`config.mk`:
```
export PLATFORM = asap7
export DESIGN_NAME = halfband_decim_mac_scheduler
export DESIGN_NICKNAME = d
export VERILOG_FILES = /design/src/rtl/polyphase_pkg.sv /design/src/rtl/sym_preadd_mac.sv /design/src/rtl/halfband_decim_mac_scheduler.sv
export SDC_FILE = /design/constraint.sdc
export NUM_CORES = 1
export LEC_CHECK = 0
export ABC_AREA = 1
export BUFFER_PORTS_ARGS = -buffer_cell BUFx4_ASAP7_75t_R
export CAP_MARGIN = 10
export CORE_AREA = 1 1 27.5 38.2
export CORNER = TC
export CTS_BUF_LIST = BUFx8_ASAP7_75t_R
export DETAILED_ROUTE_END_ITERATION = 8
export DIE_AREA = 0 0 28.5 39.2
export PLACE_DENSITY_LB_ADDON = 0.25
export SLEW_MARGIN = 20
export SYNTH_ARGS = -nofsm -noshare
export SYNTH_HDL_FRONTEND = slang
export SYNTH_SLANG_ARGS = --single-unit
```
`constraint.sdc`:
```
# times in ps, capacitances in fF
create_clock -name clk -period 3520 [get_ports clk]
set_clock_uncertainty 10 [all_clocks]
set_input_delay 880 -clock clk [delete_from_list [all_inputs] [get_ports clk]]
set_output_delay 880 -clock clk [all_outputs]
set_load 0.5 [all_outputs]
```
`src/rtl/polyphase_pkg.sv`:
```
// Shared types and helpers for the halfband decimator controller and its MAC.
// Latency: none (package of constants, the FSM state type and a pure function).
// Backpressure: not applicable.
package polyphase_pkg;

  // Default geometry: 8 symmetric even-tap pairs, centre tap at index 15.
  localparam int NPAIRS = 8;
  localparam int C      = 2 * NPAIRS - 1;

  typedef enum logic [1:0] {
    IDLE = 2'd0,
    MAC  = 2'd1,
    OUT  = 2'd2
  } state_t;

  // Round half up, arithmetic shift right, then clamp to a signed width-bit range.
  function automatic longint round_sat(input longint acc, input int shift, input int width);
    longint v;
    longint hi;
    longint lo;
    v  = (acc + (64'sd1 <<< (shift - 1))) >>> shift;
    hi = (64'sd1 <<< (width - 1)) - 64'sd1;
    lo = -(64'sd1 <<< (width - 1));
    if (v > hi) begin
      v = hi;
    end else if (v < lo) begin
      v = lo;
    end
    return v;
  endfunction

endpackage

```
`src/rtl/sym_preadd_mac.sv`:
```
// Symmetric pre-add, multiply and accumulate with one product register in front of the accumulator.
// Latency: a product issued with i_en lands in o_acc two edges later.
// Backpressure: none; the controller owns sequencing through i_en and i_clr.
module sym_preadd_mac #(
  parameter int SAMPLE_WIDTH = 6,
  parameter int COEF_WIDTH   = 16,
  parameter int ACC_WIDTH    = 28
) (
  input  logic                          clk,
  input  logic                          reset,
  input  logic                          i_clr,
  input  logic                          i_en,
  input  logic signed [SAMPLE_WIDTH-1:0] i_a,
  input  logic signed [SAMPLE_WIDTH-1:0] i_b,
  input  logic signed [COEF_WIDTH-1:0]   i_coef,
  output logic signed [ACC_WIDTH-1:0]    o_acc
);

  localparam int PRE_W  = SAMPLE_WIDTH + 1;
  localparam int PROD_W = PRE_W + COEF_WIDTH;

  logic signed [PRE_W-1:0]  w_pre;
  logic signed [PROD_W-1:0] w_prod;
  logic signed [PROD_W-1:0] r_prod;
  logic                     r_prod_vld;
  logic signed [ACC_WIDTH-1:0] r_acc;

  // The pre-add is one bit wider than a sample so the pair sum cannot overflow.
  assign w_pre  = PRE_W'(i_a) + PRE_W'(i_b);
  assign w_prod = PROD_W'(w_pre) * PROD_W'(i_coef);

  // Register the product, then fold it into the accumulator on the following edge.
  always_ff @(posedge clk or negedge reset) begin
    if (!reset) begin
      r_prod     <= '0;
      r_prod_vld <= 1'b0;
      r_acc      <= '0;
    end else begin
      r_prod_vld <= i_en & ~i_clr;
      if (i_en) begin
        r_prod <= w_prod;
      end
      if (i_clr) begin
        r_acc <= '0;
      end else if (r_prod_vld) begin
        r_acc <= r_acc + ACC_WIDTH'(r_prod);
      end
    end
  end

  assign o_acc = r_acc;

endmodule

```
`src/rtl/halfband_decim_mac_scheduler.sv`:
```
// Decimate-by-2 halfband FIR controller sharing one pre-add/MAC over the symmetric pairs and centre tap.
// Latency: valid_out rises NPAIRS+2 clocks after the triggering accept edge.
// Backpressure: ready_in is low outside IDLE; the output is held until ready_out.
module halfband_decim_mac_scheduler
  import polyphase_pkg::*;
#(
  parameter int SAMPLE_WIDTH = 6,
  parameter int TAPS         = 2 * C + 1,
  parameter int COEF_WIDTH   = 16,
  parameter int COEFS [(TAPS+1)/4] = '{-9, 27, -69, 151, -296, 560, -1108, 8936},
  parameter int CENTER_COEF  = 16384,
  parameter int OUT_SHIFT    = 15,
  parameter int ACC_WIDTH    = 28
) (
  input  logic                           clk,
  input  logic                           reset,
  input  logic                           valid_in,
  output logic                           ready_in,
  input  logic signed [SAMPLE_WIDTH-1:0] data_in,
  output logic                           valid_out,
  input  logic                           ready_out,
  output logic signed [SAMPLE_WIDTH-1:0] data_out,
  output logic                           busy
);

  localparam int P_NPAIRS = (TAPS + 1) / 4;
  localparam int P_C      = (TAPS - 1) / 2;
  localparam int IDX_W    = $clog2(P_NPAIRS + 1);
  localparam int FILL_W   = $clog2(TAPS + 1);

  state_t                         r_state;
  state_t                         w_state_nxt;
  logic signed [SAMPLE_WIDTH-1:0] r_x [TAPS];
  logic [FILL_W-1:0]              r_fill;
  logic [FILL_W-1:0]              w_fill_nxt;
  logic                           r_phase;
  logic [IDX_W-1:0]               r_idx;
  logic                           r_vld;
  logic                           w_accept;
  logic                           w_trig;
  logic                           w_mac_clr;
  logic                           w_mac_en;
  logic signed [SAMPLE_WIDTH-1:0] w_op_a;
  logic signed [SAMPLE_WIDTH-1:0] w_op_b;
  logic signed [COEF_WIDTH-1:0]   w_coef;
  logic signed [ACC_WIDTH-1:0]    w_acc;

  assign ready_in   = (r_state == IDLE);
  assign w_accept   = valid_in && ready_in;
  assign w_fill_nxt = (r_fill == FILL_W'(TAPS)) ? r_fill : r_fill + 1'b1;
  // Phase after the accept is the inverse of the current phase, so trigger on current phase 0.
  assign w_trig     = w_accept && (w_fill_nxt == FILL_W'(TAPS)) && !r_phase;

  // Delay line, fill count and decimation phase advance only on accepted samples.
  always_ff @(posedge clk or negedge reset) begin
    if (!reset) begin
      for (int k = 0; k < TAPS; k++) begin
        r_x[k] <= '0;
      end
      r_fill  <= '0;
      r_phase <= 1'b0;
    end else if (w_accept) begin
      r_x[0] <= data_in;
      for (int k = 1; k < TAPS; k++) begin
        r_x[k] <= r_x[k-1];
      end
      r_fill  <= w_fill_nxt;
      r_phase <= ~r_phase;
    end
  end

  // FSM state register.
  always_ff @(posedge clk or negedge reset) begin
    if (!reset) begin
      r_state <= IDLE;
    end else begin
      r_state <= w_state_nxt;
    end
  end

  // Next state plus MAC clear/enable: clear on the trigger, one product per MAC cycle.
  always_comb begin
    w_state_nxt = r_state;
    w_mac_clr   = 1'b0;
    w_mac_en    = 1'b0;
    case (r_state)
      IDLE: begin
        if (w_trig) begin
          w_state_nxt = MAC;
          w_mac_clr   = 1'b1;
        end
      end
      MAC: begin
        w_mac_en = 1'b1;
        if (r_idx == IDX_W'(P_NPAIRS)) begin
          w_state_nxt = OUT;
        end
      end
      OUT: begin
        if (r_vld && ready_out) begin
          w_state_nxt = IDLE;
        end
      end
      default: begin
        w_state_nxt = IDLE;
      end
    endcase
  end

  // Pair index walks 0..NPAIRS during MAC; the last step is the centre tap.
  always_ff @(posedge clk or negedge reset) begin
    if (!reset) begin
      r_idx <= '0;
    end else if (w_mac_clr) begin
      r_idx <= '0;
    end else if (r_state == MAC) begin
      r_idx <= r_idx + 1'b1;
    end
  end

  // Operand select: symmetric pair for idx < NPAIRS, centre tap alone otherwise.
  always_comb begin
    w_op_a = r_x[P_C];
    w_op_b = '0;
    w_coef = COEF_WIDTH'(CENTER_COEF);
    for (int i = 0; i < P_NPAIRS; i++) begin
      if (r_idx == IDX_W'(i)) begin
        w_op_a = r_x[2*i];
        w_op_b = r_x[TAPS-1-2*i];
        w_coef = COEF_WIDTH'(COEFS[i]);
      end
    end
  end

  sym_preadd_mac #(
    .SAMPLE_WIDTH (SAMPLE_WIDTH),
    .COEF_WIDTH   (COEF_WIDTH),
    .ACC_WIDTH    (ACC_WIDTH)
  ) u_mac (
    .clk    (clk),
    .reset  (reset),
    .i_clr  (w_mac_clr),
    .i_en   (w_mac_en),
    .i_a    (w_op_a),
    .i_b    (w_op_b),
    .i_coef (w_coef),
    .o_acc  (w_acc)
  );

  // The first OUT cycle lets the last product drain into the accumulator, then valid rises.
  always_ff @(posedge clk or negedge reset) begin
    if (!reset) begin
      r_vld <= 1'b0;
    end else if (r_state == OUT) begin
      if (!r_vld) begin
        r_vld <= 1'b1;
      end else if (ready_out) begin
        r_vld <= 1'b0;
      end
    end
  end

  assign valid_out = r_vld;
  assign data_out  = r_vld ? SAMPLE_WIDTH'(round_sat(longint'(w_acc), OUT_SHIFT, SAMPLE_WIDTH)) : '0;
  assign busy      = (r_state != IDLE);

endmodule

```
`asap7_excerpts/config.mk`:
```
# Excerpt of asap7/config.mk
# A value set with ?= is a default, which the design's own settings replace.
export DONT_USE_CELLS          = *x1p*_ASAP7* *xp*_ASAP7*
export DONT_USE_CELLS          += SDF* ICG*
export IO_PLACER_H             ?= M4
export IO_PLACER_V             ?= M5
export MIN_ROUTING_LAYER       ?= M2
export MIN_CLK_ROUTING_LAYER   ?= M4
export MAX_ROUTING_LAYER       ?= M7
```
`asap7_excerpts/tech.lef`:
```
# Excerpt of asap7/lef/asap7_tech_1x_201209.lef
LAYER M2
  TYPE ROUTING ;
  DIRECTION HORIZONTAL ;
  WIDTH 0.018 ;
  PITCH 0.045 0.036 ;
END M2
LAYER M3
  TYPE ROUTING ;
  DIRECTION VERTICAL ;
  PITCH 0.036 ;
  WIDTH 0.018 ;
END M3
LAYER M4
  TYPE ROUTING ;
  DIRECTION HORIZONTAL ;
  PITCH 0.048 ;
  WIDTH 0.024 ;
END M4
LAYER M5
  TYPE ROUTING ;
  DIRECTION VERTICAL ;
  PITCH 0.048 ;
  WIDTH 0.024 ;
END M5
LAYER M6
  TYPE ROUTING ;
  DIRECTION HORIZONTAL ;
  PITCH 0.064 ;
  WIDTH 0.032 ;
END M6
LAYER M7
  TYPE ROUTING ;
  DIRECTION VERTICAL ;
  PITCH 0.064 ;
  WIDTH 0.032 ;
  TYPE ROUTING ;
  DIRECTION VERTICAL ;
END M7
# Excerpt of asap7/lef/asap7sc7p5t_28_R_1x_220121a.lef
SITE asap7sc7p5t
  CLASS CORE ;
  SIZE 0.054 BY 0.270 ;
END asap7sc7p5t
```
`asap7_excerpts/setRC.tcl`:
```
# Excerpt of asap7/setRC.tcl
# kohm/um and fF/um, for estimates until the routed wires are extracted.
set_layer_rc -layer M2 -resistance 4.62311E-02 -capacitance 1.84542E-01
set_layer_rc -layer M3 -resistance 3.63251E-02 -capacitance 1.53955E-01
set_layer_rc -layer M4 -resistance 2.03083E-02 -capacitance 1.89434E-01
set_layer_rc -layer M5 -resistance 1.93005E-02 -capacitance 1.71593E-01
set_layer_rc -layer M6 -resistance 1.18619E-02 -capacitance 1.76146E-01
set_layer_rc -layer M7 -resistance 1.25311E-02 -capacitance 1.47030E-01
set_wire_rc -signal -resistance 3.23151E-02 -capacitance 1.73323E-01
set_wire_rc -clock -resistance 5.13971E-02 -capacitance 1.44549E-01
```
`asap7_excerpts/cells.lib`:
```
/* Parts of the Liberty data used for synthesis and timing (excerpt, values as in the source).
   Cells: for some kinds of gate, the type with the most total area after synthesis of the first
   run. It also covers part of the worst setup path after synthesis of the first run. Some of that
   path's arcs have their delay table, in full. Units and nominal conditions, the same in each file,
   are given once. Everything else is left out. */
/* asap7/lib/NLDM/asap7sc7p5t_AO_RVT_TT_nldm_211120.lib.gz */
library (asap7sc7p5t_AO_RVT_TT_nldm_211120) {
  delay_model : table_lookup;
  capacitive_load_unit (1,ff);
  leakage_power_unit : "1pW";
  time_unit : "1ps";
  voltage_unit : "1V";
  input_threshold_pct_fall : 50;
  input_threshold_pct_rise : 50;
  nom_temperature : 25;
  nom_voltage : 0.7;
  output_threshold_pct_fall : 50;
  output_threshold_pct_rise : 50;
  slew_lower_threshold_pct_fall : 10;
  slew_lower_threshold_pct_rise : 10;
  slew_upper_threshold_pct_fall : 90;
  slew_upper_threshold_pct_rise : 90;
  operating_conditions (PVT_0P7V_25C) {
    process : 1;
    temperature : 25;
    voltage : 0.7;
  }
  cell (AO21x1_ASAP7_75t_R) {
    area : 0.08748;
    leakage_power () {
      value : 121.333;
    }
    pin (Y) {
      direction : output;
      function : "(A1 * A2) + (B)";
    }
    pin (A1) {
      direction : input;
      capacitance : 0.556025;
    }
    pin (A2) {
      direction : input;
      capacitance : 0.57002;
    }
    pin (B) {
      direction : input;
      capacitance : 0.570737;
    }
  }
}
/* asap7/lib/NLDM/asap7sc7p5t_SEQ_RVT_TT_nldm_220123.lib */
library (asap7sc7p5t_SEQ_RVT_TT_nldm_220123) {
  cell (DFFASRHQNx1_ASAP7_75t_R) {
    area : 0.37908;
    leakage_power () {
      value : 288.555;
    }
    pin (QN) {
      direction : output;
      function : "IQN";
    }
    pin (CLK) {
      direction : input;
      capacitance : 0.462899;
    }
    pin (D) {
      direction : input;
      capacitance : 0.561679;
    }
    pin (RESETN) {
      direction : input;
      capacitance : 0.73979;
    }
    pin (SETN) {
      direction : input;
      capacitance : 1.07945;
    }
    ff (IQN,IQNN) {
      clear : "!SETN";
      clocked_on : "CLK";
      next_state : "!D";
      preset : "!RESETN";
    }
  }
}
/* asap7/lib/NLDM/asap7sc7p5t_SIMPLE_RVT_TT_nldm_211120.lib.gz */
library (asap7sc7p5t_SIMPLE_RVT_TT_nldm_211120) {
  lu_table_template (delay_template_7x7_x1) {
    variable_1 : input_net_transition;
    variable_2 : total_output_net_capacitance;
  }
  cell (NAND2x1_ASAP7_75t_R) {
    area : 0.08748;
    leakage_power () {
      value : 91.2355;
    }
    pin (Y) {
      direction : output;
      function : "(!A) + (!B)";
      timing () {
        related_pin : "B";
        timing_sense : negative_unate;
        timing_type : combinational;
        cell_fall (delay_template_7x7_x1) {
          index_1 ("5, 10, 20, 40, 80, 160, 320");
          index_2 ("0.72, 1.44, 2.88, 5.76, 11.52, 23.04, 46.08");
          values ( \
            "6.5223, 8.65977, 12.8212, 21.0656, 37.5115, 70.413, 136.198", \
            "8.14373, 10.2745, 14.4145, 22.6994, 39.1016, 72.107, 137.834", \
            "10.2158, 13.1088, 17.7457, 25.9856, 42.3784, 75.3163, 141.036", \
            "12.9037, 16.8992, 23.1671, 32.7547, 49.335, 82.1571, 147.899", \
            "15.9811, 21.3879, 30.0204, 43.0511, 62.8081, 95.4389, 161.352", \
            "19.2702, 26.6206, 38.4652, 56.308, 82.4591, 122.475, 188.335", \
            "21.6028, 31.7518, 47.6553, 72.2157, 108.6, 161.703, 241.635" \
          );
        }
      }
    }
    pin (A) {
      direction : input;
      capacitance : 0.990183;
    }
    pin (B) {
      direction : input;
      capacitance : 0.990331;
    }
  }
  cell (NOR2x1_ASAP7_75t_R) {
    area : 0.08748;
    leakage_power () {
      value : 82.0628;
    }
    pin (Y) {
      direction : output;
      function : "(!A * !B)";
    }
    pin (A) {
      direction : input;
      capacitance : 1.00136;
    }
    pin (B) {
      direction : input;
      capacitance : 1.01718;
    }
  }
  cell (OR2x2_ASAP7_75t_R) {
    area : 0.08748;
    pin (Y) {
      direction : output;
      function : "(A) + (B)";
      timing () {
        related_pin : "B";
        timing_sense : positive_unate;
        timing_type : combinational;
        cell_rise (delay_template_7x7_x1) {
          index_1 ("5, 10, 20, 40, 80, 160, 320");
          index_2 ("1.44, 2.88, 5.76, 11.52, 23.04, 46.08, 92.16");
          values ( \
            "17.883, 21.28, 27.3658, 38.9761, 61.8587, 107.498, 198.67", \
            "19.582, 23.0386, 29.118, 40.7352, 63.635, 109.222, 200.397", \
            "22.9323, 26.2979, 32.3602, 43.7692, 66.8108, 112.457, 203.633", \
            "28.5069, 31.9444, 38.0688, 49.646, 72.5021, 118.16, 209.345", \
            "36.1369, 39.7059, 45.89, 57.5065, 80.3852, 126.075, 217.271", \
            "46.4171, 50.254, 56.6471, 68.2843, 91.2092, 137.075, 228.201", \
            "60.1183, 64.5641, 71.2658, 83.1138, 105.81, 151.416, 242.608" \
          );
        }
      }
    }
    pin (A) {
      direction : input;
      capacitance : 0.506717;
    }
    pin (B) {
      direction : input;
      capacitance : 0.520764;
    }
  }
}
```
; Word-level counts from Yosys, hierarchy flattened
; Index checks and enable logic that the tools add are counted.
[op_classes]
addsub = 5
mul = 1
order_cmp = 2
n_eq_ne = 15
n_mux = 41
bitwise_logic = 3
reduce_logical = 11
[op_table]
columns = operator, n
row1 = 16-bit two-way mux, 8
row2 = 6-bit two-way mux, 19
row3 = 28-bit two-way mux, 2
row4 = 28-bit by 16-bit adder with 29-bit output (second input constant), 1
row5 = 28-bit by 23-bit adder with 28-bit output, 1
row6 = 7-bit by 16-bit multiplier with 23-bit output, 1
row7 = 4-bit by 3-bit == test with 1-bit output (second input constant), 4
row8 = 14-bit by 6-bit greater-than comparator with 1-bit output (second input constant), 1
row9 = 14-bit by 6-bit < comparator with 1-bit output (second input constant), 1
row10 = 5-bit == test (second input constant), 2
row11 = 4-bit by 2-bit == test with 1-bit output (second input constant), 2
row12 = 4-bit two-way mux, 2
row13 = 6-bit by 6-bit adder with 7-bit output, 1
row14 = 2-bit two-way mux, 3
row15 = 2-bit one-hot mux with 3 select lines, 1
row16 = 2-bit nonzero test, 3
row17 = 5-bit by 1-bit adder with 5-bit output (second input constant), 1
row18 = 1-bit two-way mux, 5
row19 = 5-bit two-way mux, 1
row20 = 4-bit by 1-bit adder with 4-bit output (second input constant), 1
row21 = 4-bit by 1-bit == test with 1-bit output (second input constant), 1
row22 = 4-bit == test (second input constant), 1
row23 = 1-bit logical AND, 4
row24 = 4-bit logical NOT, 1
row25 = 9 further kinds, 11
[word_totals]
register_bits = 251
inputBits = 10
output_inout_bits = 9
word_cells = 117

; Depth between registers and ports, before layout
; Gate-level depths: netlist of the first run.
[logic_depth]
depth_word = 11
depth_mapped = 46
mapped_depth_nobuf = 44

; By module
; From an unflattened synthesis of the first run, not the netlist that was laid out.
[hier_totals]
cells_unflattened = 1902
hier_area_um2 = 251.622
[by_module_without_submodules]
columns = module, instances, cells_per_inst, area_each_um2, seq_area_each_um2
row1 = halfband_decim_mac_scheduler, 1, 970, 143.030, 75.437
row2 = sym_preadd_mac, 1, 932, 108.592, 19.712

; Worst setup path before layout of the first run
; No wires, ideal clock.
[synth_path]
kind = register to output
from = register u_mac.r_acc[15] (netlist: u_mac.o_acc[15])
to = output data_out[0]
arrival_time_ps = 372.3
t_required_ps = 2630.0
slack_ps = 2257.7
stages_incl_launch_ff = 15
n_path_buf = 1
cell_sequence = DFFASRHQNx1 BUFx2 NOR2x1 AND2x2 NAND2x1 OR2x2 NOR2x1 AND2x2 AND4x1 AND3x1 OR2x2 AND4x1 NOR2x1 OR3x1 AOI21x1
[synth_between]
elab_chain_cells = 5
elab_cells_between_ends = 6
classes_between = add/sub (1) / order compare (2) / mux (3)
[synth_lines]
columns = element, line
row1 = from (decl), sym_preadd_mac.sv:26  ; logic signed [ACC_WIDTH-1:0] r_acc;
row2 = from (signal assigned), sym_preadd_mac.sv:46  ; r_acc <= r_acc + ACC_WIDTH'(r_prod);
row3 = 28-bit by 16-bit adder with 29-bit output *, polyphase_pkg.sv:21  ; v = (acc + (64'sd1 <<< (shift - 1))) >>> shift;
row4 = 14-bit by 6-bit < comparator with 1-bit output, polyphase_pkg.sv:26  ; end else if (v < lo) begin
row5 = 6-bit two-way mux, polyphase_pkg.sv:26
row6 = 6-bit two-way mux *, polyphase_pkg.sv:24  ; if (v > hi) begin
row7 = 6-bit two-way mux *, halfband_decim_mac_scheduler.sv:164  ; assign data_out = r_vld ? SAMPLE_WIDTH'(round_sat(longint'(w_acc), OUT_SHIFT, SAMPLE_WIDTH)) : '0;
row8 = to (decl), halfband_decim_mac_scheduler.sv:22  ; output logic signed [SAMPLE_WIDTH-1:0] data_out,
; Every way passes the cells marked *; elsewhere a longest branch is shown, timed or not.

; Final worst setup path of the first run
[layout_path]
from = register r_idx[3]
to = register u_mac.r_prod[19]
[layout_between]
elab_chain_cells = 11
elab_cells_between_ends = 34
classes_between = add/sub (1) / mul (1) / eq/ne (7) / mux (24) / reduce/logical (1)
[layout_lines]
columns = element, line
row1 = from (decl), halfband_decim_mac_scheduler.sv:37  ; logic [IDX_W-1:0] r_idx;
row2 = from (signal assigned), halfband_decim_mac_scheduler.sv:117  ; r_idx <= r_idx + 1'b1;
row3 = 4-bit logical NOT, halfband_decim_mac_scheduler.sv:127  ; if (r_idx == IDX_W'(i)) begin
row4 = 6-bit two-way mux (8 in a row), halfband_decim_mac_scheduler.sv:127
row5 = 6-bit by 6-bit adder with 7-bit output, sym_preadd_mac.sv:29  ; assign w_pre = PRE_W'(i_a) + PRE_W'(i_b);
row6 = 7-bit by 16-bit multiplier with 23-bit output *, sym_preadd_mac.sv:30  ; assign w_prod = PROD_W'(w_pre) * PROD_W'(i_coef);
row7 = to (signal assigned), sym_preadd_mac.sv:41  ; r_prod <= w_prod;
row8 = to (decl), sym_preadd_mac.sv:24  ; logic signed [PROD_W-1:0] r_prod;
; Marked as above.
; A chain may end at the register's enable or synchronous reset.

; Cells and area after synthesis of the first run, for the excerpt's cell types
[synth_cells_by_type]
columns = lib_cell, n, total_area_um2
row1 = DFFASRHQNx1, 249, 94.391
row2 = NOR2x1, 223, 19.508
row3 = AO21x1, 192, 16.796
row4 = NAND2x1, 164, 14.347
row5 = OR2x2, 8, 0.700
row6 = other types (39), 998, 96.724
row7 = total, 1834, 242.465

; Slew, load and delay along the worst setup path after synthesis of the first run
; No wires, ideal clock.
[synth_path_start]
kind = register to output
launch_clock_arrival_ps = 0.0
[synth_path_arcs]
columns = lib_cell, arc, edges, input_transition_ps, fanout, output_load_fF, arc_delay_ps, out_arrival_ps
row1 = DFFASRHQNx1, CLK -> QN, rise -> fall, 0.0, 1, 0.53, 49.1, 49.1
row2 = BUFx2, A -> Y, fall -> fall, 19.5, 6, 5.47, 31.3, 80.4
row3 = NOR2x1, B -> Y, fall -> rise, 22.8, 3, 2.08, 19.2, 99.6
row4 = AND2x2, B -> Y, rise -> rise, 27.4, 3, 2.37, 28.3, 127.9
row5 = NAND2x1, B -> Y, rise -> fall, 16.1, 2, 1.44, 12.0, 139.9
row6 = OR2x2, B -> Y, fall -> fall, 14.7, 3, 2.49, 28.1, 168.0
row7 = NOR2x1, B -> Y, fall -> rise, 15.4, 2, 1.07, 12.7, 180.7
row8 = AND2x2, B -> Y, rise -> rise, 19.4, 3, 1.77, 24.7, 205.5
row9 = AND4x1, A -> Y, rise -> rise, 13.5, 1, 0.59, 27.7, 233.2
row10 = AND3x1, A -> Y, rise -> rise, 13.9, 2, 1.08, 26.2, 259.4
row11 = OR2x2, B -> Y, rise -> rise, 16.2, 2, 1.71, 22.3, 281.7
row12 = AND4x1, A -> Y, rise -> rise, 12.5, 1, 1.02, 29.9, 311.6
row13 = NOR2x1, B -> Y, rise -> fall, 17.4, 4, 2.39, 17.3, 328.8
row14 = OR3x1, A -> Y, fall -> fall, 23.5, 1, 0.96, 31.8, 360.7
row15 = AOI21x1, A2 -> Y, fall -> rise, 13.8, 1, 0.50, 11.7, 372.3
[synth_path_end]
arrival_time_ps = 372.3
t_required_ps = 2630.0
slack_ps = 2257.7

==> results of run 1 <==
==> metal layers <==
metal / share of wire (%) / track usage, % / up-vias
M7: 0 / 0 / -
M6: 0 / 0 / 0
M5: 2.3 / 1.05 / 0
M4: 3.9 / 0.974 / 79
M3: 58 / 12.8 / 352
M2: 36 / 10.6 / 8860
M1: - / - / 5856
==> how the worst max path moves through the flow <==
stage,from,to,cells after the start
6_report,r_idx[3],u_mac.r_prod[19],38
3_3_place_gp,r_idx[3],u_mac.r_prod[19],37
5_1_grt,r_idx[3],u_mac.r_prod[19],37
4_1_cts,r_idx[3],u_mac.r_prod[19],38
3_5_place_dp,r_idx[3],u_mac.r_prod[19],38
2_1_floorplan,u_mac.o_acc[15],data_out[0],14
==> final cells by class <==
cell class | count | area, sq um | area share (%)
clock inverters | 16 | 1.20 | 0.444
inverters | 329 | 14.6 | 5.43
well taps | 343 | 10.0 | 3.71
multi-input cells | 1184 | 128 | 47.4
tie cells | 249 | 10.9 | 4.04
repair buffers | 27 | 3.69 | 1.37
clock buffers | 40 | 7.00 | 2.60
flip-flops and latches | 249 | 94.4 | 35.0
==> cells in the final DEF, fill, tap and decap left out, types with 33 or more instances in the layout <==
cell,instances
TIEHIx1,249
DFFASRHQNx1,249
AND2x2,79
AOI21x1,44
FAx1,68
NAND2x1,164
OA21x2,113
OAI21x1,47
XOR2x2,67
AO21x1,192
NOR2x1,223
AND3x1,33
BUFx8,41
INVx1,327
==> flip-flops by register name, summed over array words and instances (netlist names) <==
register          flops
valid_out             1
r_phase               1
r_state               2
u_mac.r_prod_vld      1
r_idx                 4
u_mac.r_prod         21
r_x                 186
r_fill                5
u_mac.o_acc          28
==> synthesized netlist by cell type (33+ instances only) <==
library cell	number	area, sq um
INVx1	318	13.9
DFFASRHQNx1	249	94.4
NOR2x1	223	19.5
AO21x1	192	16.8
NAND2x1	164	14.3
OA21x2	113	11.5
AND2x2	79	6.91
FAx1	68	13.9
XOR2x2	67	10.7
BUFx2	60	4.37
OAI21x1	47	5.48
AOI21x1	44	5.13
AND3x1	33	2.89
==> cell families (layout without fill, tap and decap cells) <==
logic type	after synthesis	count (layout)
adders and majority gates	72	72
and+or+nand+nor	558	558
AOI/OAI and AO/OA	468	468
buffers and inverters	400	412
xor gates and xnor gates	86	86
other	1	249
DFF	249	249
==> critical path, delay by kind of cell (launching register included) <==
kind            cells  cell delay (ps)
fa+ha+maj           6              392
compound gates     14              319
simple gates        8              308
buf+inv             9              240
flops               1              116
xor+xnor            1               22
==> per-stage QoR <==
stage               cells  setup WS [ps]  area (sq um)  hold WS [ps]  utilization, %
floorplan            2082           2258           253          43.8               -
global placement     2379           2106           260          45.7            26.6
detailed placement   2379           2086           260          45.9            26.6
CTS                  2435           2082           269          45.8            27.4
global route         2437           2022           269          47.0            27.5
finish               2437           2080           269          44.6            27.5
==> summary.txt, run 1 <==
Run status
  – Status: finished, final reports clean

Clock tree
  – CTS root buffer: BUFx8
  – CTS resizes: 0
  – Max clock buf depth: 3
  – Worst skew pair latency: 84 ps
  – H-Tree Level Count: 2
  – Worst-path clk slew: 15 ps
  – Cts bufs inserted: 34
  – CTS tree: built
  – Sink Count: 249
  – Hold Buf Count CTS: 0
  – Post-CTS Setup Bufs: 0

Placement
  – Final RePlAce weighted congestion: between 0.5 and 0.6
  – Port bufs: 18
  – HPWL Detailed: about 3.7 mm

Setup path
  – WS Path Type: reg -> reg
  – WP data required: 3574 ps
  – R2r setup slk: about 2100 ps
  – Max stage delay on crit path: around 150 ps
  – Reg2reg start: r_idx[3]
  – WP data arrival: roughly 1500 ps
  – CP Capture Type: flop
  – RR Endpoint: u_mac.r_prod[19]
  – Cell mode on critical path: INVx1
  – R2R cell count: 38
  – Worst Setup Start Kind: flop
  – Slowest CP cell: FAx1
  – Max FO, Critical Path: 13

STA
  – Slew HR: between 30% and 40%
  – RSZ-0062 raised after global routing: false
  – Setup TNS: 0 ps
  – Final Setup Violations: 0
  – Worst Tran Pin Value: roughly 220 ps
  – Final period utilization: 40.9%
  – Min cycle time layout: ~1400 ps
  – Slew Viols, Final: 0
  – Hold Violations, Final: 0
  – Max Fclk: slightly below 0.7 GHz

Run
  – Max cap viols: 0

Drt
  – Post-route ant nets: 0
  – DR WL M3: around 2.8 mm
  – Initial DRC Count: 303
  – Average wire per standard cell: roughly 2.0 um
  – Total routed wirelength: 4.86 mm
  – DR WL M4: 188 um
  – WL M2: about 1.7 mm
  – Via count: 15147
  – Residual DRC: 0
  – Drt pass-1 iters: 3
  – Vias/cell: about 6.2

GRT
  – Largest net degree at the start of global routing: 153
  – Gr usage total: 5.32%
  – First-pass GRT wire length: a little under 8 mm
  – Congestion Overflow GR: 0
  – Vias in the first global route: around 15000

Die
  – Row cnt: approximately 140
  – Starting Density: about 25%
  – Core footprint: 979 sq um
  – DIE AREA: approximately 1100 sq um
  – Num ports: 19
  – Die Wd: around 29 um
  – DIE HEIGHT: just under 40 um

Logic synthesis
  – Yosys cell types: 44
  – Synth Flop Type: DFFASRHQNx1
  – Simple-gate share of the synthesized area: 20.8%
  – Compound-Gate Fraction of Synth Area: just over 20%
  – Main combinational cell family by area after synthesis: simple AND/OR/NAND/NOR gates
  – Adder-Cell Fraction of Synth Area: under 10%
  – Sequential area share after synthesis: around two fifths
  – Post-synthesis xor/xnor area fraction: under 10%
  – Synth async-reset ratio: 100%
  – Mean Syn Cell Area: 0.132 sq um
  – Synth Register Bits: 249
  – Synth Cell Area: between 200 and 250 sq um
  – YS warnings: 1
  – Post-synthesis cell count: between 1500 and 2000

Worst hold path
  – Hold/Removal Path Class: reg -> reg
  – Hold Startpoint: r_x[8]
  – Hold Crit Endpoint: r_x[2]
  – Hold depth: 1

Layout
  – Final net count: around 2200
  – Share of cells above drive strength 1: 18.8%
  – # fillers: 4474
  – Synth-to-Final Area Change: 11.1%
  – Ant. Diodes: 0
Power of run 1 is left out: the tool's default activity adds up to more than one toggle a clock period on the data nets, which glitch-free logic cannot reach.
==> run 2: changes to the inputs <==
ABC_AREA = 0   (was 1)
CORE_AREA = 1 1 27.6 38.4   (was 1 1 27.5 38.2)
DIE_AREA = 0 0 28.6 39.4   (was 0 0 28.5 39.2)
clock period = 1230 ps   (was 3520 ps; I/O delays follow)
==> run 2 against run 1 <==
The run now ends with negative setup slack unresolved. Area after synthesis grew 0.97%. Count of clock-buffer cells in the layout grew 3. Sequential cell count did not move. Non-clock buffer count rose by 136. Wire length grew 10%. Via count rose by 6.0%. Register-to-register slack worse by 2200 ps.
==> summary.txt, run 2 <==
GRT
  – First-pass GRT wire length: 8.43 mm (+8.6%)
  – Gr usage total: 5.74% (+0.42 points)
  – Vias in the first global route: 15239 (+3.9%)
  – Largest net degree at the start of global routing: 173 (+13%)
  – M3 Use GR: 13.2% (+0.34 points)
  – M2 global-route usage: 12.5% (+1.9 points)
  – Congestion Overflow GR: 0 (unchanged)
  – M4 usage: 1.01% (+0.033 points)
  – Most used routing layer: M3

Layout
  – FF/Latch Area: 94.4 sq um (unchanged)
  – Synth-to-Final Area Change: 15.2%
  – Final net count: 2110 (-2.0%)
  – Share of cells above drive strength 1: 37.0% (+18 points)
  – Ant. Diodes: 0 (unchanged)
  – Max reg flops: 186 (unchanged)
  – # fillers: 4467 (-0.16%)
  – Area of the multi-input gates: 137 sq um (+7.0%)
  – Largest register by flop count: r_x
  – Most frequent cells in the layout: DFFASRHQNx1 (249), TIEHIx1 (249), AND2x2 (248)

Clock tree
  – Cts bufs inserted: 35 (+2.9%)
  – Sink Count: 249 (unchanged)
  – H-Tree Level Count: 2 (unchanged)
  – Max clock buf depth: 3 (unchanged)
  – CTS tree: built
  – Worst-path clk slew: 15 ps (about the same)
  – CTS root buffer: BUFx8
  – Hold Buf Count CTS: 0 (unchanged)
  – Worst skew pair latency: 85 ps (about the same)

Logic synthesis
  – Sequential area share after synthesis: 38.6% (-0.38 points)
  – YS warnings: 1 (unchanged)
  – Yosys cell types: 53 (+20%)
  – Synth Cell Area: 245 sq um (+0.97%)
  – Synth top cells by count: AND2x2 (249), DFFASRHQNx1 (249), AOI21x1 (184)
  – Mean Syn Cell Area: 0.145 sq um (+9.6%)
  – Synth Register Bits: 249 (unchanged)
  – Synth Flop Type: DFFASRHQNx1
  – Synth async-reset ratio: 100% (unchanged)
  – Post-synth top area cell: DFFASRHQNx1
  – Leading post-synthesis cells by cell area: DFFASRHQNx1 (39%), AND2x2 (8.9%), AOI21x1 (8.8%), FAx1 (5.7%), XNOR2x2 (4.3%)
  – Post-synthesis cell count: 1689 (-7.9%)
  – Share of the synthesized area in the top cell type: 38.6% (-0.38 points)

Drt
  – Residual DRC: 0 (unchanged)
  – Total routed wirelength: 5.37 mm (+10%)
  – Post-route ant nets: 0 (unchanged)
  – Initial DRC Count: 450 (+49%)
  – Vias/cell: 6.69 (+7.6%)
  – Drt pass-1 iters: 4 (+1)
  – Average wire per standard cell: 2.24 um (+12%)
  – Via count: 16052 (+6.0%)

Worst hold path
  – Hold depth: 1 (unchanged)
  – Hold/Removal Path Class: reg -> reg

STA
  – Final Worst Setup Slack: -72.9 ps (-2153 ps)
  – RSZ-0062 raised after global routing: true
  – Slew Viols, Final: 0 (unchanged)
  – Min cycle time layout: 1303 ps (-137 ps)
  – Final Setup Violations: 2 (+2)
  – Worst Tran Pin Value: 226 ps (+2.88 ps)
  – Final period utilization: 106% (+65 points)
  – Setup TNS: -91.4 ps (-91.4 ps)
  – Slew HR: 29.4% (-0.90 points)
  – Hold Violations, Final: 0 (unchanged)
  – Max Fclk: 0.768 GHz (+11%)

Setup path
  – WP data required: 1285 ps (-2289 ps)
  – WP data arrival: 1358 ps (-136 ps)
  – WS Path Type: reg -> reg
  – Cell mode on critical path: FAx1
  – Slowest CP cell: DFFASRHQNx1
  – CP Capture Type: flop
  – Max FO, Critical Path: 5 (-8)
  – Max stage delay on crit path: 75 ps (-78 ps)
  – Worst Setup Start Kind: flop
  – R2R cell count: 38 (unchanged)

Placement
  – Port bufs: 18 (unchanged)
  – Final RePlAce weighted congestion: 0.554 (-0.68%)
  – HPWL Detailed: 3.89 mm (+6.1%)

Die
  – Starting Density: 24.7% (-0.041 points)
  – Core footprint: 990 sq um (+1.1%)
  – Die Wd: 28.6 um (+0.35%)
  – DIE HEIGHT: 39.4 um (+0.51%)
  – Row cnt: 138 (+0.73%)
  – Num ports: 19 (unchanged)
  – DIE AREA: 1130 sq um (+0.86%)

Run
  – Max cap viols: 0 (unchanged)

Run status
  – Failing checks: negative setup slack
  – Status: finished with violations
==> run 2: cell count changes in the layout (fill, tap and decap cells not counted), moves of 36 or more <==
cell | before | now
AO21x1 | 192 | 57
NAND2x1 | 164 | 71
XNOR2x2 | 13 | 66
AND2x2 | 79 | 248
OR3x1 | 19 | 61
BUFx3 | 3 | 136
OA21x2 | 113 | 61
NOR2x1 | 223 | 49
XOR2x2 | 67 | 31
AOI21x1 | 44 | 184
INVx1 | 327 | 135
==> run 2: worst max-delay path, delay by kind of cell (launching register included) <==
| kind | cells | cell delay [ps] |
|---|---|---|
| xor+xnor | 4 | 131 |
| buf+inv | 3 | 66 |
| fa+ha+maj | 12 | 490 |
| compound gates | 9 | 246 |
| flops | 1 | 75 |
| simple gates | 10 | 261 |
==> run 2: routing by layer <==
metal,routed length [um],part of all wire (%)
M3,3000,56
M6,0,0
M4,247,4.6
M2,2030,38
M5,98,1.8
M7,0,0
==> run 2: kinds of logic after synthesis <==
kind of cell	Yosys count	share of synthesized area [%]
compound gates	436	20.8
xor+xnor	100	6.57
fa+ha+maj	104	7.60
buf+inv	231	5.68
flops	249	38.6
other cells	1	0.0179
simple gates	568	20.8
==> run 2: what timing repair did <==
action / CTS / global route
pin swaps: 0 / 15
hold endpoints to repair: 0 / 0
endpoints found under the setup margin: 2 / 3
resized for setup: 0 / 1
setup buffers: 0 / 5
==> run 2: metrics by stage <==
step	std cells	hold slack, ps	setup slack [ps]	util [%]	cell area (sq um)
2_1_floorplan	1937	45.3	-119	-	256
3_3_place_gp	2334	46.5	-55.0	27.5	272
3_5_place_dp	2334	47.3	-63.3	27.5	272
4_1_cts	2394	47.0	-66.9	28.4	281
5_1_grt	2401	48.1	-117	28.5	282
6_report	2401	46.2	-72.9	28.5	282
==> run 2: final cells by class <==
cell class / instances / area share, %
clock inverter: 17 / 0.439
inverter: 126 / 1.97
timing repair buffer: 163 / 5.59
multi-input combinational: 1208 / 48.4
tie: 249 / 3.86
clock buffer: 43 / 2.67
sequential: 249 / 33.5
tap: 346 / 3.58
==> run 2: path summary, 6_finish.rpt <==
kind,from,endpoint,slack (ps)
worst min register to register,r_x[45],r_x[45],46
worst max register to register,r_idx[0],u_mac.r_prod[19],-73
worst max-delay path,r_idx[0],u_mac.r_prod[19],-73
worst min-delay path,r_x[45],r_x[45],46
min in group asynchronous,reset,r_x[180],217
max in group asynchronous,reset,r_fill[1],786
Power of run 2 is left out for the same reason.
==> run 3: changes to the inputs <==
SKIP_CTS_REPAIR_TIMING = 1   (was default)
==> run 3 against run 2 <==
The flow still finishes with violations (negative setup slack). Utilization did not move. Via count hardly changed. Fmax barely moved. First-iteration DRC count shrank 3.1%. Critical endpoint unchanged. Highest routed layer unchanged.
==> summary.txt, run 3 (synthesized netlist as in run 2, its figures left out) <==
Die
  – Row cnt: 138 (unchanged)
  – DIE HEIGHT: 39.4 um (unchanged)
  – Die Wd: 28.6 um (unchanged)
  – DIE AREA: 1130 sq um (unchanged)
  – Core footprint: 990 sq um (unchanged)
  – Num ports: 19 (unchanged)
  – Starting Density: 24.7% (unchanged)

Setup path
  – WP data arrival: 1358 ps (about the same)
  – WP data required: 1285 ps (about the same)
  – Max stage delay on crit path: 75 ps (about the same)
  – Worst Setup Start Kind: flop
  – Cell mode on critical path: FAx1
  – WS Path Type: reg -> reg
  – CP Capture Type: flop
  – Slowest CP cell: DFFASRHQNx1
  – Max FO, Critical Path: 5 (unchanged)

Placement
  – Final RePlAce weighted congestion: 0.554 (unchanged)
  – HPWL Detailed: 3.89 mm (unchanged)
  – Port bufs: 18 (unchanged)
  – Placed inst area: 272 sq um (unchanged)

Drt
  – Via count: 16042 (-0.062%)
  – Average wire per standard cell: 2.23 um (about the same)
  – Vias/cell: 6.68 (about the same)
  – Drt pass-1 iters: 4 (unchanged)
  – Initial DRC Count: 436 (-3.1%)
  – Post-route ant nets: 0 (unchanged)
  – Residual DRC: 0 (unchanged)
  – Total routed wirelength: 5.37 mm (about the same)

Clock tree
  – Worst-path clk slew: 15 ps (about the same)
  – H-Tree Level Count: 2 (unchanged)
  – CTS root buffer: BUFx8
  – Cts bufs inserted: 35 (unchanged)
  – Max clock buf depth: 3 (unchanged)
  – Worst skew pair latency: 85 ps (about the same)
  – CTS tree: built
  – Sink Count: 249 (unchanged)

Layout
  – Most frequent cells in the layout: DFFASRHQNx1 (249), TIEHIx1 (249), AND2x2 (248)
  – Final core occ: 28.5% (unchanged)
  – Final net count: 2110 (unchanged)
  – Share of cells above drive strength 1: 37.0% (unchanged)
  – Max reg flops: 186 (unchanged)
  – Cell area after layout: 282 sq um (unchanged)
  – Largest register by flop count: r_x
  – Ant. Diodes: 0 (unchanged)
  – Synth-to-Final Area Change: 15.2% (unchanged)

STA
  – Final Setup Violations: 2 (unchanged)
  – Hold Violations, Final: 0 (unchanged)
  – Final Worst Setup Slack: -73.0 ps (-0.0825 ps)
  – Slew HR: 29.4% (about the same)
  – Final period utilization: 106% (about the same)
  – RSZ-0062 raised after global routing: true
  – Min cycle time layout: 1303 ps (+0.0825 ps)
  – Slew Viols, Final: 0 (unchanged)
  – Worst Tran Pin Value: 226 ps (-0.0243 ps)
  – Max Fclk: 0.767 GHz (about the same)

Worst hold path
  – Hold/Removal Path Class: reg -> reg

GRT
  – Largest net degree at the start of global routing: 173 (unchanged)
  – Gr usage total: 5.74% (about the same)
  – Congestion Overflow GR: 0 (unchanged)
  – First-pass GRT wire length: 8.43 mm (unchanged)
  – Vias in the first global route: 15239 (unchanged)

Run status
  – Status: finished with violations
  – Failing checks: negative setup slack

Run
  – Max cap viols: 0 (unchanged)
## run 3: routing by layer
metal	global-route usage [%]	vias to the layer above	wire [um]
M3	13.2	497	3000
M6	0	0	0
M7	0	-	0
M2	12.5	9522	2030
M4	1.01	78	241
M5	0.928	0	97
M1	-	5945	-
## run 3: path summary, 6_finish.rpt
check / startpoint / to / slack, ps / cells past startpoint
max: r_idx[0] / u_mac.r_prod[19] / -73 / 38
min: r_x[45] / r_x[45] / 46 / 1
max reg2reg: r_idx[0] / u_mac.r_prod[19] / -73 / 38
min reg2reg: r_x[45] / r_x[45] / 46 / 1
max in group asynchronous: reset / r_fill[1] / 785 / 3
min in group asynchronous: reset / r_x[180] / 217 / 1
## run 3: metrics by stage
step           setup TNS [ps]  hold WS [ps]  std cells  worst slack, ps
6_report                -91.5          46.2       2401            -73.0
5_1_grt                  -192          48.1       2401             -117
4_1_cts                 -79.2          47.0       2394            -66.9
3_5_place_dp            -72.9          47.3       2334            -63.3
3_3_place_gp            -57.1          46.5       2334            -55.0
2_1_floorplan            -170          45.3       1937             -119
## run 3: layout make-up
| type | count | area, sq um |
|---|---|---|
| inverters | 126 | 5.57 |
| clock buffers | 43 | 7.52 |
| multi-input cells | 1208 | 137 |
| tie cells | 249 | 10.9 |
| well taps | 346 | 10.1 |
| clock inverters | 17 | 1.24 |
| fillers | 4467 | 708 |
| repair buffers | 163 | 15.8 |
| flip-flops and latches | 249 | 94.4 |
## run 3: worst max-delay path, delay by kind of cell (launching register included)
| family | cells | cell delay [ps] |
|---|---|---|
| compound gates | 9 | 246 |
| xor+xnor | 4 | 131 |
| fa+ha+maj | 12 | 490 |
| buf+inv | 3 | 66 |
| flops | 1 | 75 |
| simple gates | 10 | 260 |
Power of run 3 is left out for the same reason.
